<file path="config.mk">
export PLATFORM = ihp-sg13g2
export DESIGN_NAME = vga_timing_gen
export DESIGN_NICKNAME = d
export VERILOG_FILES = /design/src/rtl/vga_timing_pkg.sv /design/src/rtl/sync_delay_line.sv /design/src/rtl/vga_timing_gen.sv
export SDC_FILE = /design/constraint.sdc
export NUM_CORES = 1
export LEC_CHECK = 0
export BUFFER_PORTS_ARGS = -buffer_cell sg13g2_buf_2
export CAP_MARGIN = 15
export CORE_AREA = 25 25 101 104
export DETAILED_ROUTE_END_ITERATION = 8
export DIE_AREA = 0 0 126 129
export GPL_TIMING_DRIVEN = 0
export PLACE_DENSITY_LB_ADDON = 0.25
export SLEW_MARGIN = 5
export SYNTH_ARGS = -nofsm -noshare
export SYNTH_HDL_FRONTEND = slang
export SYNTH_SLANG_ARGS = --single-unit
export TNS_END_PERCENT = 10
</file>
<file path="constraint.sdc">
create_clock -name vga_clk -period 2.35 [get_ports vga_clk]
set_clock_uncertainty 0.15 [all_clocks]
set_input_delay 0.5875 -clock vga_clk [delete_from_list [all_inputs] [get_ports vga_clk]]
set_output_delay 0.5875 -clock vga_clk [all_outputs]
set_load 0.005 [all_outputs]
</file>
<file path="src/rtl/vga_timing_pkg.sv">
`default_nettype none
// +----------------------------------------------------------------------+
// | vga_timing_pkg : 640x480@60 raster constants and coordinate type     |
// | Rev 1.0                                                               |
// +----------------------------------------------------------------------+
package vga_timing_pkg;

    localparam int VGA_H_ACTIVE = 640;
    localparam int VGA_H_FP     = 16;
    localparam int VGA_H_SYNC   = 96;
    localparam int VGA_H_BP     = 48;
    localparam int VGA_H_TOTAL  = VGA_H_ACTIVE + VGA_H_FP + VGA_H_SYNC + VGA_H_BP;

    localparam int VGA_V_ACTIVE = 480;
    localparam int VGA_V_FP     = 10;
    localparam int VGA_V_SYNC   = 2;
    localparam int VGA_V_BP     = 33;
    localparam int VGA_V_TOTAL  = VGA_V_ACTIVE + VGA_V_FP + VGA_V_SYNC + VGA_V_BP;

    localparam int VGA_HSYNC_START = VGA_H_ACTIVE + VGA_H_FP;
    localparam int VGA_HSYNC_END   = VGA_HSYNC_START + VGA_H_SYNC - 1;
    localparam int VGA_VSYNC_START = VGA_V_ACTIVE + VGA_V_FP;
    localparam int VGA_VSYNC_END   = VGA_VSYNC_START + VGA_V_SYNC - 1;

    localparam int COORD_W = 10;
    typedef logic [COORD_W-1:0] coord_t;

    function automatic coord_t wrap_inc(input coord_t v, input coord_t last);
        return (v == last) ? '0 : v + coord_t'(1);
    endfunction

    function automatic logic in_range(input coord_t v, input coord_t lo, input coord_t hi);
        return (v >= lo) && (v <= hi);
    endfunction

endpackage
`default_nettype wire

</file>
<file path="src/rtl/sync_delay_line.sv">
`default_nettype none
// +----------------------------------------------------------------------+
// | sync_delay_line : WIDTH x DEPTH shift register, per-bit reset value  |
// | Rev 1.0                                                               |
// +----------------------------------------------------------------------+
module sync_delay_line #(
    parameter int               WIDTH     = 3,
    parameter int               DEPTH     = 1,
    parameter logic [WIDTH-1:0] RESET_VAL = '0
) (
    input  logic             clk,
    input  logic             rst_n,
    input  logic [WIDTH-1:0] din,
    output logic [WIDTH-1:0] dout
);

    generate
        if (DEPTH == 0) begin : g_bypass
            logic unused_clk_rst;
            assign unused_clk_rst = clk ^ rst_n;
            assign dout = din;
        end else begin : g_pipe
            logic [WIDTH-1:0] stage [DEPTH];

            always_ff @(posedge clk or negedge rst_n) begin
                if (!rst_n) begin
                    for (int i = 0; i < DEPTH; i++) begin
                        stage[i] <= RESET_VAL;
                    end
                end else begin
                    stage[0] <= din;
                    for (int i = 1; i < DEPTH; i++) begin
                        stage[i] <= stage[i-1];
                    end
                end
            end

            assign dout = stage[DEPTH-1];
        end
    endgenerate

endmodule
`default_nettype wire

</file>
<file path="src/rtl/vga_timing_gen.sv">
`default_nettype none
// +----------------------------------------------------------------------+
// | vga_timing_gen : raster counters, visible/sync decode, frame counter |
// | Rev 1.0                                                               |
// +----------------------------------------------------------------------+
module vga_timing_gen
    import vga_timing_pkg::*;
#(
    parameter int H_ACTIVE = VGA_H_ACTIVE,
    parameter int H_FP     = VGA_H_FP,
    parameter int H_SYNC   = VGA_H_SYNC,
    parameter int H_BP     = VGA_H_BP,
    parameter int V_ACTIVE = VGA_V_ACTIVE,
    parameter int V_FP     = VGA_V_FP,
    parameter int V_SYNC   = VGA_V_SYNC,
    parameter int V_BP     = VGA_V_BP,
    parameter int SYNC_DLY = 1
) (
    input  logic       vga_clk,
    input  logic       reset_n,
    output coord_t     DrawX,
    output coord_t     DrawY,
    output logic       blank,
    output logic       line_start,
    output logic       frame_start,
    output logic [7:0] frame_cnt,
    output logic       hsync_o,
    output logic       vsync_o,
    output logic       blank_o
);

    localparam int H_TOTAL = H_ACTIVE + H_FP + H_SYNC + H_BP;
    localparam int V_TOTAL = V_ACTIVE + V_FP + V_SYNC + V_BP;

    localparam coord_t H_LAST   = coord_t'(H_TOTAL - 1);
    localparam coord_t V_LAST   = coord_t'(V_TOTAL - 1);
    localparam coord_t H_VIS    = coord_t'(H_ACTIVE);
    localparam coord_t V_VIS    = coord_t'(V_ACTIVE);
    localparam coord_t HS_START = coord_t'(H_ACTIVE + H_FP);
    localparam coord_t HS_END   = coord_t'(H_ACTIVE + H_FP + H_SYNC - 1);
    localparam coord_t VS_START = coord_t'(V_ACTIVE + V_FP);
    localparam coord_t VS_END   = coord_t'(V_ACTIVE + V_FP + V_SYNC - 1);

    localparam logic [2:0] DLY_RESET_VAL = 3'b110;

    generate
        if (SYNC_DLY < 0 || SYNC_DLY > 4 || H_TOTAL > 1024 || V_TOTAL > 1024) begin : g_param_check
            $error("vga_timing_gen: SYNC_DLY must be 0..4 and H/V totals must fit 10 bits");
        end
    endgenerate

    coord_t     hc;
    coord_t     vc;
    coord_t     hc_next;
    coord_t     vc_next;
    logic       frame_next;
    logic       hsync;
    logic       vsync;
    logic [2:0] dly_out;

    always_comb begin
        hc_next = wrap_inc(hc, H_LAST);
        vc_next = vc;
        if (hc == H_LAST) begin
            vc_next = wrap_inc(vc, V_LAST);
        end
        frame_next = (hc_next == '0) && (vc_next == '0);
    end

    // Decodes are taken from the next counter values so they line up with DrawX/DrawY.
    always_ff @(posedge vga_clk or negedge reset_n) begin
        if (!reset_n) begin
            hc          <= H_LAST;
            vc          <= V_LAST;
            blank       <= 1'b0;
            line_start  <= 1'b0;
            frame_start <= 1'b0;
            frame_cnt   <= 8'd0;
            hsync       <= 1'b1;
            vsync       <= 1'b1;
        end else begin
            hc          <= hc_next;
            vc          <= vc_next;
            blank       <= (hc_next < H_VIS) && (vc_next < V_VIS);
            line_start  <= (hc_next == '0);
            frame_start <= frame_next;
            if (frame_next) begin
                frame_cnt <= frame_cnt + 8'd1;
            end
            hsync       <= !in_range(hc_next, HS_START, HS_END);
            vsync       <= !in_range(vc_next, VS_START, VS_END);
        end
    end

    assign DrawX = hc;
    assign DrawY = vc;

    sync_delay_line #(
        .WIDTH     (3),
        .DEPTH     (SYNC_DLY),
        .RESET_VAL (DLY_RESET_VAL)
    ) u_sync_dly (
        .clk   (vga_clk),
        .rst_n (reset_n),
        .din   ({hsync, vsync, blank}),
        .dout  (dly_out)
    );

    assign {hsync_o, vsync_o, blank_o} = dly_out;

endmodule
`default_nettype wire
</file>
<file path="ihp-sg13g2_excerpts/config.mk">
# From ihp-sg13g2/config.mk (excerpt)
# A value set with ?= is a default, which the design's own settings replace.
export DONT_USE_CELLS += \
sg13g2_lgcp_1 \
sg13g2_sighold \
sg13g2_slgcp_1 \
sg13g2_dfrbp_2
export IO_PLACER_V ?= Metal2
export IO_PLACER_H ?= Metal3
export MIN_ROUTING_LAYER    ?= Metal2
export MAX_ROUTING_LAYER    ?= Metal5
</file>
<file path="ihp-sg13g2_excerpts/tech.lef">
# From ihp-sg13g2/lef/sg13g2_tech.lef (excerpt)
LAYER Metal1
  TYPE ROUTING ;
  DIRECTION HORIZONTAL ;
  PITCH 0.42 ;
  WIDTH 0.16 ;
END Metal1
LAYER Metal2
  TYPE ROUTING ;
  DIRECTION VERTICAL ;
  PITCH 0.48 ;
  WIDTH 0.20 ;
END Metal2
LAYER Metal3
  TYPE ROUTING ;
  DIRECTION HORIZONTAL ;
  PITCH 0.42 ;
  WIDTH 0.20 ;
END Metal3
LAYER Metal4
  TYPE ROUTING ;
  DIRECTION VERTICAL ;
  PITCH 0.48 ;
  WIDTH 0.20 ;
END Metal4
LAYER Metal5
  TYPE ROUTING ;
  DIRECTION HORIZONTAL ;
  PITCH 0.42 ;
  WIDTH 0.20 ;
END Metal5
# From ihp-sg13g2/lef/sg13g2_stdcell.lef (excerpt)
SITE CoreSite
  CLASS CORE ;
  SIZE 0.48 BY 3.78 ;
END CoreSite
</file>
<file path="ihp-sg13g2_excerpts/setRC.tcl">
# From ihp-sg13g2/setRC.tcl (excerpt)
# Resistance in kohm and capacitance in pF, per um of wire. Final timing uses extracted values instead.
set_layer_rc -layer Metal2 -resistance 2.53519E-03 -capacitance 1.69121E-04
set_layer_rc -layer Metal3 -resistance 1.54329E-03 -capacitance 1.82832E-04
set_layer_rc -layer Metal4 -resistance 6.31424E-04 -capacitance 1.66454E-04
set_layer_rc -layer Metal5 -resistance 6.84051E-04 -capacitance 8.57431E-05
set_wire_rc -signal -resistance 2.07259E-03 -capacitance 1.73072E-04
set_wire_rc -clock -resistance 2.48603E-03 -capacitance 1.44812E-04
</file>
<file path="ihp-sg13g2_excerpts/cells.lib">
/* An excerpt, not the whole library; the values are those that the flow read. Cells: for some kinds
   of gate, the type with the most total area after synthesis of run 1. Some cells of the worst
   setup path after synthesis of run 1 are included. Some of that path's arcs have their delay
   table, with only the index points near the path's slews and loads. Of an arc's conditions, only
   those that set its delay on the path are kept. The other tables are samples, cut to their first
   index points. Other cells, attributes and tables are omitted. */
/* ihp-sg13g2/lib/sg13g2_stdcell_typ_1p20V_25C.lib */
library (sg13g2_stdcell_typ_1p20V_25C) {
  delay_model : table_lookup;
  capacitive_load_unit (1,pf);
  leakage_power_unit : "1pW";
  time_unit : "1ns";
  voltage_unit : "1V";
  input_threshold_pct_fall : 50;
  input_threshold_pct_rise : 50;
  nom_temperature : 25;
  nom_voltage : 1.2;
  output_threshold_pct_fall : 50;
  output_threshold_pct_rise : 50;
  slew_lower_threshold_pct_fall : 20;
  slew_lower_threshold_pct_rise : 20;
  slew_upper_threshold_pct_fall : 80;
  slew_upper_threshold_pct_rise : 80;
  operating_conditions (sg13g2_stdcell_typ_1p20V_25C) {
    process : 1;
    temperature : 25;
    voltage : 1.2;
  }
  power_lut_template (POWER_7x7ds1) {
    variable_1 : input_transition_time;
    variable_2 : total_output_net_capacitance;
  }
  lu_table_template (TIMING_DELAY_7x7ds1) {
    variable_1 : input_net_transition;
    variable_2 : total_output_net_capacitance;
  }
  power_lut_template (passive_POWER_7x1ds1) {
    variable_1 : input_transition_time;
  }
  cell (sg13g2_a221oi_1) {
    area : 14.5152;
    pin (Y) {
      direction : "output";
      function : "!((A1*A2)+(B1*B2)+C1)";
      timing () {
        related_pin : "A1";
        timing_sense : negative_unate;
        timing_type : combinational;
        when : "(A2 * B1 * !B2 * !C1)";
        cell_rise (TIMING_DELAY_7x7ds1) {
          index_1 ("0.0186, 0.0966, 0.174");
          index_2 ("0.001, 0.0234");
          values ( \
            "0.10679, 0.30735", \
            "0.135137, 0.3378", \
            "0.154811, 0.360753" \
          );
        }
      }
    }
    pin (A1) {
      direction : "input";
      capacitance : 0.00296655;
    }
    pin (A2) {
      direction : "input";
      capacitance : 0.00300247;
    }
    pin (B1) {
      direction : "input";
      capacitance : 0.00292453;
    }
    pin (B2) {
      direction : "input";
      capacitance : 0.00302059;
    }
    pin (C1) {
      direction : "input";
      capacitance : 0.0028559;
    }
  }
  cell (sg13g2_and4_1) {
    area : 14.5152;
    pin (X) {
      direction : "output";
      function : "(A*B*C*D)";
      timing () {
        related_pin : "B";
        timing_sense : positive_unate;
        timing_type : combinational;
        cell_rise (TIMING_DELAY_7x7ds1) {
          index_1 ("0.0966, 0.174");
          index_2 ("0.001, 0.0234");
          values ( \
            "0.157046, 0.240545", \
            "0.18056, 0.26552" \
          );
        }
      }
    }
    pin (A) {
      direction : "input";
      capacitance : 0.00236977;
    }
    pin (B) {
      direction : "input";
      capacitance : 0.00249579;
    }
    pin (C) {
      direction : "input";
      capacitance : 0.00249119;
    }
    pin (D) {
      direction : "input";
      capacitance : 0.00249915;
    }
  }
  cell (sg13g2_buf_2) {
    area : 9.072;
    pin (X) {
      direction : "output";
      function : "A";
      timing () {
        related_pin : "A";
        timing_sense : positive_unate;
        timing_type : combinational;
        cell_rise (TIMING_DELAY_7x7ds1) {
          index_1 ("0.0186, 0.0966, 0.174");
          index_2 ("0.001, 0.0468, 0.078");
          values ( \
            "0.0560683, 0.126202, 0.169967", \
            "0.0935084, 0.164723, 0.20844", \
            "0.117733, 0.190429, 0.234213" \
          );
        }
      }
    }
    pin (A) {
      direction : "input";
      capacitance : 0.00261926;
    }
  }
  cell (sg13g2_dfrbpq_1) {
    area : 48.9888;
    cell_leakage_power : 510.516;
    pin (Q) {
      direction : "output";
      function : "IQ";
    }
    pin (CLK) {
      direction : "input";
      capacitance : 0.00276968;
      internal_power () {
        rise_power (passive_POWER_7x1ds1) {
          index_1 ("0.0186, 0.0966");
          values ( \
            "0.0110468, 0.0106605" \
          );
        }
      }
    }
    pin (D) {
      direction : "input";
      capacitance : 0.00141962;
    }
    pin (RESET_B) {
      direction : "input";
      capacitance : 0.00508666;
    }
    ff (IQ,IQN) {
      clear : "RESET_B'";
      clocked_on : "CLK";
      next_state : "D";
    }
  }
  cell (sg13g2_nand2_1) {
    area : 7.2576;
    cell_leakage_power : 81.2456;
    pin (Y) {
      direction : "output";
      function : "!(A*B)";
      timing () {
        related_pin : "A";
        timing_sense : negative_unate;
        timing_type : combinational;
        cell_fall (TIMING_DELAY_7x7ds1) {
          index_1 ("0.0186, 0.0966");
          index_2 ("0.001, 0.0234, 0.039");
          values ( \
            "0.0301493, 0.124142, 0.187883", \
            "0.0529312, 0.165599, 0.230177" \
          );
        }
      }
    }
    pin (A) {
      direction : "input";
      capacitance : 0.00288593;
    }
    pin (B) {
      direction : "input";
      capacitance : 0.00297812;
    }
  }
  cell (sg13g2_nor4_2) {
    area : 21.7728;
    pin (Y) {
      direction : "output";
      function : "!(A+B+C+D)";
      timing () {
        related_pin : "A";
        timing_sense : negative_unate;
        timing_type : combinational;
        cell_rise (TIMING_DELAY_7x7ds1) {
          index_1 ("0.0186, 0.0966");
          index_2 ("0.001, 0.0468");
          values ( \
            "0.111204, 0.386114", \
            "0.13666, 0.41212" \
          );
        }
      }
    }
    pin (A) {
      direction : "input";
      capacitance : 0.00575888;
    }
    pin (B) {
      direction : "input";
      capacitance : 0.00571716;
    }
    pin (C) {
      direction : "input";
      capacitance : 0.00567206;
    }
    pin (D) {
      direction : "input";
      capacitance : 0.00553397;
    }
  }
  cell (sg13g2_xnor2_1) {
    area : 14.5152;
    cell_leakage_power : 194.767;
    pin (Y) {
      direction : "output";
      function : "!(A^B)";
      internal_power () {
        related_pin : "B";
        rise_power (POWER_7x7ds1) {
          index_1 ("0.0186, 0.0966");
          index_2 ("0.001, 0.0234, 0.039");
          values ( \
            "0.00795466, 0.0079216, 0.00774113", \
            "0.00761747, 0.00777512, 0.00773681" \
          );
        }
      }
    }
    pin (A) {
      direction : "input";
      capacitance : 0.00562179;
    }
    pin (B) {
      direction : "input";
      capacitance : 0.00508831;
    }
  }
}
</file>
Word-level counts from Yosys, hierarchy flattened --
Index checks and enable logic that the tools add are counted.
Word-level totals: bits in registers 36, input port bits 2, output and inout bits 34, logic and storage cells 31
Cells by class: $add $sub $neg 3, order comparisons 6, equal/unequal tests 2, mux-type cells 3, reductions and logical operators 8
Operator list (number):
- 2-to-1 mux 10 bit | 3
- adder 10 x 1 -> 10 bit (second input constant) | 2
- equality test 10 bit (second input constant) | 2
- logical NOT 10 bit | 2
- greater-or-equal comparator 10 bit (second input constant) | 1
- greater-or-equal comparator 10 x 9 -> 1 bit (second input constant) | 1
- <= comparator 10 bit (second input constant) | 1
- <= comparator 10 x 9 -> 1 bit (second input constant) | 1
- less-than comparator 10 bit (second input constant) | 1
- less-than comparator 10 x 9 -> 1 bit (second input constant) | 1
- adder 8 x 1 -> 8 bit (second input constant) | 1
- logical AND 1 bit | 4
- logical NOT 1 bit | 2

Depth between registers and ports, before layout --
Gate-level depths: netlist of run 1.
word-level depth 6, mapped depth 8, gate-level depth less buffers 7

Cells and area by module --
Synthesis of run 1 repeated with hierarchy kept, for this count alone.
Unflattened totals: cells, all modules 179, area, all modules 3126.1 um^2
Modules (own cells, without submodules):
- vga_timing_gen | times used 1, cells an instance 172, area an instance 2950.1 um^2, sequential area each 1616.6 um^2
- sync_delay_line | times used 1, cells an instance 7, area an instance 176.0 um^2, sequential area each 147.0 um^2

Least setup slack after synthesis of run 1 --
Ideal clock, no wire load.
path kind register to register, start point register hc[0], in the netlist DrawX[0], end point register frame_cnt[6], library setup time 0.123 ns, arrival time 1.249 ns, data required time 2.077 ns, slack 0.828 ns, cell stages (with the launch flop) 8, path buffers 1, clock period less this slack 1.522 ns, cell sequence dfrbpq_1 -> nor4_2 -> and4_1 -> buf_2 -> nand2_1 -> a221oi_1 -> nand4_1 -> xnor2_1
On the way: cells in the longest elaborated chain, start to end 4, elaborated cells on any way between the ends 7, classes of those cells 1 x add/sub; 1 x eq/ne; 2 x mux; 3 x reduce/logical
RTL lines:
- start: declaration | line vga_timing_gen.sv:52 | coord_t hc;
- start signal: assignment | line vga_timing_gen.sv:82 | hc <= hc_next;
- adder 10 x 1 -> 10 bit / equality test 10 bit (equally long branches) | line vga_timing_pkg.sv:29, vga_timing_gen.sv:64
- 2-to-1 mux 10 bit, on equally long branches | line vga_timing_pkg.sv:29, vga_timing_gen.sv:64
- logical NOT 10 bit | line vga_timing_gen.sv:67 | frame_next = (hc_next == '0) && (vc_next == '0);
- logical AND 1 bit (*) | line vga_timing_gen.sv:67
- end signal: assignment | line vga_timing_gen.sv:88 | frame_cnt <= frame_cnt + 8'd1;
- end: declaration | line vga_timing_gen.sv:26 | output logic [7:0] frame_cnt,
Every way passes the cells marked *; elsewhere a longest branch is shown, timed or not. A chain may end at the register's enable or synchronous reset.

Worst setup path in the final report of run 1 --
start point register hc[5], in the netlist DrawX[5], end point register frame_cnt[6]
Same word-level chain as after synthesis.

The excerpt's cells in the synthesized netlist of run 1 --
Instances and area:
- dfrbpq_1 | number 36, area of all instances 1763.6 um^2
- xnor2_1 | number 16, area of all instances 232.2 um^2
- nand2_1 | number 18, area of all instances 130.6 um^2
- nor4_2 | number 2, area of all instances 43.5 um^2
- and4_1 | number 2, area of all instances 29.0 um^2
- a221oi_1 | number 1, area of all instances 14.5 um^2
- buf_2 | number 1, area of all instances 9.1 um^2
- types not in the excerpt (22) | number 109, area of all instances 1030.4 um^2
- all cells | number 185, area of all instances 3253.0 um^2

Cell delays on the worst setup path before layout of run 1 --
Ideal clock, no wire load.
Launch: path kind register to register, launch clock arrival 0.0000 ns
Arc by arc:
- dfrbpq_1 | arc CLK->Q, edges rise->fall, input slew 0.0000 ns, fanout 6, output load 0.0231 pF, arc delay 0.1994 ns, arrival at the output 0.1994 ns
- nor4_2 | arc A->Y, edges fall->rise, input slew 0.0779 ns, fanout 4, output load 0.0118 pF, arc delay 0.1957 ns, arrival at the output 0.3951 ns
- and4_1 | arc B->X, edges rise->rise, input slew 0.1636 ns, fanout 1, output load 0.0027 pF, arc delay 0.1837 ns, arrival at the output 0.5788 ns
- buf_2 | arc A->X, edges rise->rise, input slew 0.0397 ns, fanout 9, output load 0.0295 pF, arc delay 0.1100 ns, arrival at the output 0.6888 ns
- nand2_1 | arc A->Y, edges rise->fall, input slew 0.0708 ns, fanout 3, output load 0.0087 pF, arc delay 0.0818 ns, arrival at the output 0.7706 ns
- a221oi_1 | arc A1->Y, edges fall->rise, input slew 0.0834 ns, fanout 3, output load 0.0094 pF, arc delay 0.2060 ns, arrival at the output 0.9767 ns
- nand4_1 | arc C->Y, edges rise->fall, input slew 0.1939 ns, fanout 1, output load 0.0051 pF, arc delay 0.1612 ns, arrival at the output 1.1379 ns
- xnor2_1 | arc B->Y, edges fall->fall, input slew 0.1160 ns, fanout 1, output load 0.0014 pF, arc delay 0.1110 ns, arrival at the output 1.2488 ns
End of the path: arrival time 1.2488 ns, data required time 2.0773 ns, slack 0.8284 ns

==> metrics, run 1 <==
post-synthesis cell area=roughly 3300 sq um; Root Buffer=buf_4; total gr overflow=0; sw frac=0.1376; Fmax=~520 MHz; pins over their fanout limit=0; cells along the critical path=buf_1 -> nor2_1 -> and4_1 -> buf_2 -> buf_1 -> nand2_1 -> a221oi_1 -> nand4_1 -> xnor2_1; Crit Path Max Fanout=8; largest net degree at the start of global routing=9; DR WL/cell=25.81 um; register area share after synthesis=0.5421; Die X=around 130 um; routed wire length=just over 6000 um; slowest stage delay, CP=240 ps; sequential group share of total power=0.728; initial drt markers=91; share of cells above drive strength 1=0.2125; CP required=~2300 ps; Syn. warnings=1; # diodes=0; Vert. Die Dim=between 100 and 150 um; # IOs=36; Final Hold Fails=0; Lkg Pwr=about 140 nW; post-DR vias/cell=6.308; CTS tree=done; RSZ-0062 raised after global routing=false; initial antenna violation count=0; crit path buf inv count=3; Max Transition Viols Final=0; gp weighted congestion=about 0.50; vias in the first global route=1547; CP top delay family=simple AND/OR/NAND/NOR gates; post-route setup TNS=0 ps; tap cells=0; Max Cap Violations=0; Pint=approximately 940 uW; HPWL Detailed=slightly below 5000 um; Crit. End Element=flip-flop; Metal3 wire length=2623 um; setup violators final=0; DRT Pass-1 Iters=6; Yosys reg bits=36; Starting Density=0.5710; area of the die=between 15000 and 20000 sq um; clock sink total=36; Avg Cell Area, Syn=around 18 sq um; Comb pwr share=0.009; H-tree depth=3; fin nets=240; Main synth FF type=dfrbpq_1; antenna viol nets, final=0; switching pwr=roughly 150 uW; vias after detailed routing=around 1500; critical path type=reg2reg; HP Class=reg2reg; Setup crit start kind=flip-flop; net count after synthesis=between 150 and 200; clock buffer count from CTS=9; Std-Cell Rows=20; post-CTS setup buffers=0; Hold Slack=44.75 ps; worst skew pair latency=220 ps; crit path DAT=1880 ps; status=complete, no violations; Least-Margin Pin Slew=between 300 and 400 ps; Post-CTS Resized=0; clk slew on worst S/H paths=roughly 40 ps; I/O Buffers=35; Clk network pwr share=0.263; wl on Metal2=between 3000 and 4000 um; most frequent CP cell=buf_1; Post-Synthesis Cells=about 190; slew margin rel.=0.8434; final period utilization=0.8228; All-Layer GR Usage=0.05455; CTS max path bufs=2; Area Growth Syn to Fin=16.01%; clock period minus worst slack=approximately 1900 ps; CORE AREA=approximately 5700 sq um; Metal4 routed WL=213 um; Hold Buf Count CTS=0; # DRC=0; most frequent cells in the layout=36 x dfrbpq_1, 36 x buf_2, 20 x inv_1, 18 x nand2_1, 16 x xnor2_1; global-route wire length before repair=around 9600 um; Pwr Density=~290 nW/um^2; synth unique cells=29; Max IR drop VDD=approximately 4.3 mV; CP max-delay cell=a221oi_1
-- flip-flops by register name, indices dropped and copies added, names as in the netlist --
name and cells:
u_sync_dly.dout 3, DrawY 10, frame_cnt 8, frame_start 1, blank 1, hsync 1
DrawX 10, line_start 1, vsync 1
-- power groups by stage --
stage	sequential (mW)	combinational, mW	clock, mW
after global placement	0.804	0.00789	0
after CTS	0.795	0.0105	0.293
after global routing	0.794	0.0112	0.320
after floorplan	0.805	0.0000174	0
final	0.795	0.0101	0.287
after detailed placement	0.804	0.0105	0
-- final timing paths --
| check | startpoint | endpoint | slack, ps | depth (start not counted) |
|---|---|---|---|---|
| worst max-delay path | DrawX[5] | frame_cnt[6] | 420 | 9 |
| worst min-delay path | hsync | u_sync_dly.dout[2] | 40 | 0 |
| worst max register to register | DrawX[5] | frame_cnt[6] | 420 | 9 |
| worst min register to register | hsync | u_sync_dly.dout[2] | 40 | 0 |
| max in group asynchronous | reset_n | DrawX[4] | 850 | 4 |
| min in group asynchronous | reset_n | DrawY[9] | 650 | 2 |
-- metrics by stage --
| step | instance area [sq um] | std cells | utilization | power [mW] | worst slack [ps] |
|---|---|---|---|---|---|
| 6_report | 3774 | 240 | 0.6624 | 1.092 | 416.4 |
| 3_5_place_dp | 3622 | 227 | 0.6357 | 0.8145 | 458.8 |
| 2_1_floorplan | 3253 | 185 | - | 0.8046 | 828.4 |
| 3_3_place_gp | 3571 | 220 | 0.6268 | 0.8120 | 626.5 |
| 5_1_grt | 3774 | 240 | 0.6624 | 1.126 | 231.2 |
| 4_1_cts | 3774 | 240 | 0.6624 | 1.098 | 431.5 |
-- cells in the mapped netlist, types with 2 or more instances --
library cell / number / share of area
or2_1: 3 / 0.0084
nand4_1: 11 / 0.037
a22oi_1: 5 / 0.017
and4_1: 2 / 0.0089
a21oi_1: 6 / 0.017
nor4_2: 2 / 0.013
xnor2_1: 16 / 0.071
nor2_1: 11 / 0.025
xor2_1: 4 / 0.018
a21o_1: 3 / 0.012
dfrbpq_1: 36 / 0.54
nor3_1: 6 / 0.017
nand3_1: 6 / 0.017
and2_1: 10 / 0.028
inv_1: 16 / 0.027
nand2_1: 18 / 0.040
nor4_1: 5 / 0.017
and3_1: 5 / 0.020
o21ai_1: 10 / 0.028
-- cells by family after synthesis --
family          share of synthesized area
flops                              0.5421
buf+inv                           0.03179
xor+xnor                          0.08924
compound gates                    0.07747
simple gates                       0.2538
mux                              0.005578
-- layer usage --
layer | track usage | share of wire | vias up
Metal4 | 0.0008852 | 0.034 | 3
Metal1 | - | - | 784
Metal5 | 0 | 0.00081 | -
Metal2 | 0.1422 | 0.54 | 676
Metal3 | 0.08295 | 0.42 | 51
-- cell type report --
class	instances	area, sq um
clock buffers	9	130.6
inverters	17	94.35
repair buffers	42	368.3
plain buffers	1	9.072
clock inverters	4	21.77
flip-flops and latches	36	1764
fillers	298	1923
multi-input cells	131	1386
Note: power is estimated with default switching activity, not from simulation.
==> run 2: changes to the inputs <==
- ABC_AREA: not set -> 1
- CORE_AREA: 25 25 101 104 -> 25 25 102 105
- DIE_AREA: 0 0 126 129 -> 0 0 127 130
- clock period: 2.35 -> 1.8 ns (I/O delays scaled with it)
==> metrics, run 2 <==
status=complete, but fails checks (was complete, no violations); failing checks=setup timing; tap cells=0 (unchanged); Area Growth Syn to Fin=29.92% (was 16.01%); H-tree depth=3 (unchanged); final period utilization=1.007 (was 0.8228); worst skew pair latency=220 ps (about the same); Vert. Die Dim=130 um (was 129 um); top cell type's share of synthesized area=0.5758 (was 0.5421); dominant cell type by area after synthesis=dfrbpq_1 (unchanged); DRT Pass-1 Iters=4 (was 6); HPWL Detailed=4150 um (was 4828 um); share of cells above drive strength 1=0.3011 (was 0.2125); clk slew on worst S/H paths=40 ps (about the same); post-place setup slack=-478.6 ps (was 458.8 ps); Critical R2R Launch=DrawX[0] (was DrawX[5]); Std-Cell Rows=20 (unchanged); All-Layer GR Usage=0.05105 (was 0.05455); HP Class=reg2reg (unchanged); Worst Setup SP=DrawX[0] (was DrawX[5]); I/O Buffers=35 (unchanged); post-DR vias/cell=5.194 (was 6.308); CORE AREA=5770 sq um (was 5697 sq um); hold_sp=hsync (unchanged); Max IR drop VDD=2.095 mV (was 4.264 mV); count leader, synth=nand2_1 (was dfrbpq_1); Starting Density=0.5308 (was 0.5710); Least-Margin Pin Slew=243.6 ps (was 392.7 ps); Syn. warnings=1 (unchanged); Metal3 wire length=2795 um (was 2623 um); RSZ-0062 raised after global routing=true (was false); # IOs=36 (unchanged); initial drt markers=91 (unchanged); Crit. End Element=flip-flop (unchanged); Max Cap Violations=0 (unchanged); top post-synthesis cells by count=45 x nand2_1, 36 x dfrbpq_1, 29 x inv_1, 21 x nand3_1, 15 x nor2_1 (was 36 x dfrbpq_1, 18 x nand2_1, 16 x inv_1, 16 x xnor2_1); CTS max path bufs=2 (unchanged); clock sink total=36 (unchanged); net count after synthesis=193 (was 187); total gr overflow=0 (unchanged); antenna viol nets, final=0 (unchanged); synth top area cells=dfrbpq_1 58%, nand2_1 11%, nand3_1 6.2%, inv_1 5.2%, xnor2_1 4.3% (was dfrbpq_1 54%, xnor2_1 7.1%, nand2_1 4.0%, nand4_1 3.7%, and2_1 2.8%); clock period minus worst slack=1813 ps (was 1934 ps); Lkg Pwr=134.0 nW (was 138.4 nW); Design Area, Final=3979 sq um (was 3774 sq um); Post-Synthesis Cells=191 (was 185); area of the die=16510 sq um (was 16250 sq um); post-synthesis cell area=3063 sq um (was 3253 sq um); largest net degree at the start of global routing=9 (unchanged); Die X=127 um (was 126 um); # diodes=0 (unchanged); setup violators final=2 (was 0); Final Hold Fails=0 (unchanged); gp weighted congestion=0.5191 (was 0.5038); Max Used Layer=Metal4 (was Metal5); Root Buffer=buf_4 (unchanged); global-route wire length before repair=9295 um (was 9640 um); commonest non-fill, non-tap cell in the layout=buf_2; most frequent CP cell=nand3_1 (was buf_1); register area share after synthesis=0.5758 (was 0.5421); synth unique cells=21 (was 29); Avg Cell Area, Syn=16.04 sq um (was 17.58 sq um); CP required=1750 ps (was 2300 ps); vias in the first global route=1528 (was 1547); routed wire length=5994 um (was 6195 um); final worst slack=-13.07 ps (was 416.4 ps); Setup crit start kind=flip-flop (unchanged); initial antenna violation count=0 (unchanged); slew margin rel.=0.9029 (was 0.8434); Metal4 routed WL=128 um (was 213 um); Fmax=551.6 MHz (was 517.2 MHz); Pwr Density=359.5 nW/um^2 (was 289.4 nW/um^2); critical path type=reg2reg (unchanged); wl on Metal2=3070 um (was 3352 um); slowest stage delay, CP=190 ps (was 240 ps); vias after detailed routing=1449 (was 1514); most frequent cells in the layout=36 x buf_2, 34 x buf_1, 33 x inv_1, 32 x nand2_1, 30 x dfrbpq_1 (was 36 x dfrbpq_1, 36 x buf_2, 20 x inv_1, 18 x nand2_1, 16 x xnor2_1); pins over their fanout limit=0 (unchanged); Max Transition Viols Final=0 (unchanged); # DRC=0 (unchanged); Crit Path Max Fanout=5 (was 8); dpl cell area=3438 sq um (was 3622 sq um); crit path DAT=1770 ps (was 1880 ps); DR WL/cell=21.48 um (was 25.81 um); Hold Buf Count CTS=0 (unchanged); Main synth FF type=dfrbpq_1 (unchanged); cells along the critical path=nor2_2 -> nand3_1 -> buf_4 -> nor3_2 -> nand3_1 -> buf_4 -> nor3_2 -> buf_1 -> nand3_1 -> nand2_2 -> nor2b_2 -> nor2_2 -> buf_8 -> buf_8 -> nand3_1 -> nand2_2 (was buf_1 -> nor2_1 -> and4_1 -> buf_2 -> buf_1 -> nand2_1 -> a221oi_1 -> nand4_1 -> xnor2_1); clock buffer count from CTS=9 (unchanged); CTS tree=done (unchanged); fin nets=279 (was 240); Yosys reg bits=36 (unchanged); CP max-delay cell=dfrbpq_2 (was a221oi_1)
## run 2: cell types whose count changed in the layout (fill, tap and decap cells not counted), sizes merged, moves of 7 or more
cell / delta
buf: +33
nand2: +28
nand3: +15
inv: +13
and2: -10
nand4: -9
xnor2: -7
## run 2: stage by stage
stage / hold slack (ps) / instances / total power, mW / setup TNS (ps) / utilization
3_3_place_gp: 34.47 / 226 / 1.060 / -2907 / 0.5858
6_report: 46.49 / 279 / 1.430 / -13.89 / 0.6896
2_1_floorplan: 33.58 / 191 / 1.051 / 0 / -
4_1_cts: 47.55 / 269 / 1.441 / 0 / 0.6670
3_5_place_dp: 35.32 / 234 / 1.064 / -3995 / 0.5959
5_1_grt: 48.25 / 279 / 1.477 / -1298 / 0.6896
## run 2: final cells by class
class / instances / area [sq um]
clock inverters: 4 / 21.77
plain buffers: 1 / 9.072
repair buffers: 75 / 687.7
clock buffers: 9 / 130.6
multi-input cells: 124 / 1190
flip-flops and latches: 36 / 1774
fillers: 293 / 1791
inverters: 30 / 165.1
## run 2: worst max-delay path, delay by kind of cell, from the launching register on
family                 cells  cell delay (ps)
buffers and inverters      5              460
flip-flops                 1              190
AND/OR/NAND/NOR           11              880
## run 2: worst paths after layout
path                                           end  slack [ps]  depth (start not counted)
worst max-delay path                  frame_cnt[6]         -10                         16
worst min register to register  u_sync_dly.dout[2]          50                          0
worst max register to register        frame_cnt[6]         -10                         16
worst min-delay path            u_sync_dly.dout[2]          50                          0
min in group asynchronous             frame_cnt[3]         270                          1
max in group asynchronous             frame_cnt[2]         640                          3
## run 2: what timing repair did
item,in CTS,in global routing
resized for setup,21,14
cloned,0,0
endpoints found under the setup margin,11,9
pin swaps,12,17
setup buffers,22,11
## run 2: kinds of logic (layout without fill, tap and decap cells)
group | Yosys count | in the layout | share of synthesized area
and+or+nand+nor | 104 | 104 | 0.2850
DFF | 36 | 36 | 0.5758
buffers and inverters | 31 | 119 | 0.05687
xor gates and xnor gates | 13 | 13 | 0.06161
AOI/OAI and AO/OA | 7 | 7 | 0.02073
## run 2: report_power, final
| group | total (mW) | switching, mW | internal [mW] |
|---|---|---|---|
| combinational | 0.0135 | 0.0113 | 0.00220 |
| sequential | 1.04 | 0 | 1.04 |
| clock | 0.377 | 0.187 | 0.190 |
## run 2: metal layers
metal   track usage  vias to the layer above
Metal1            -                      799
Metal2       0.1189                      626
Metal5            0                        -
Metal4            0                        0
Metal3      0.08796                       24
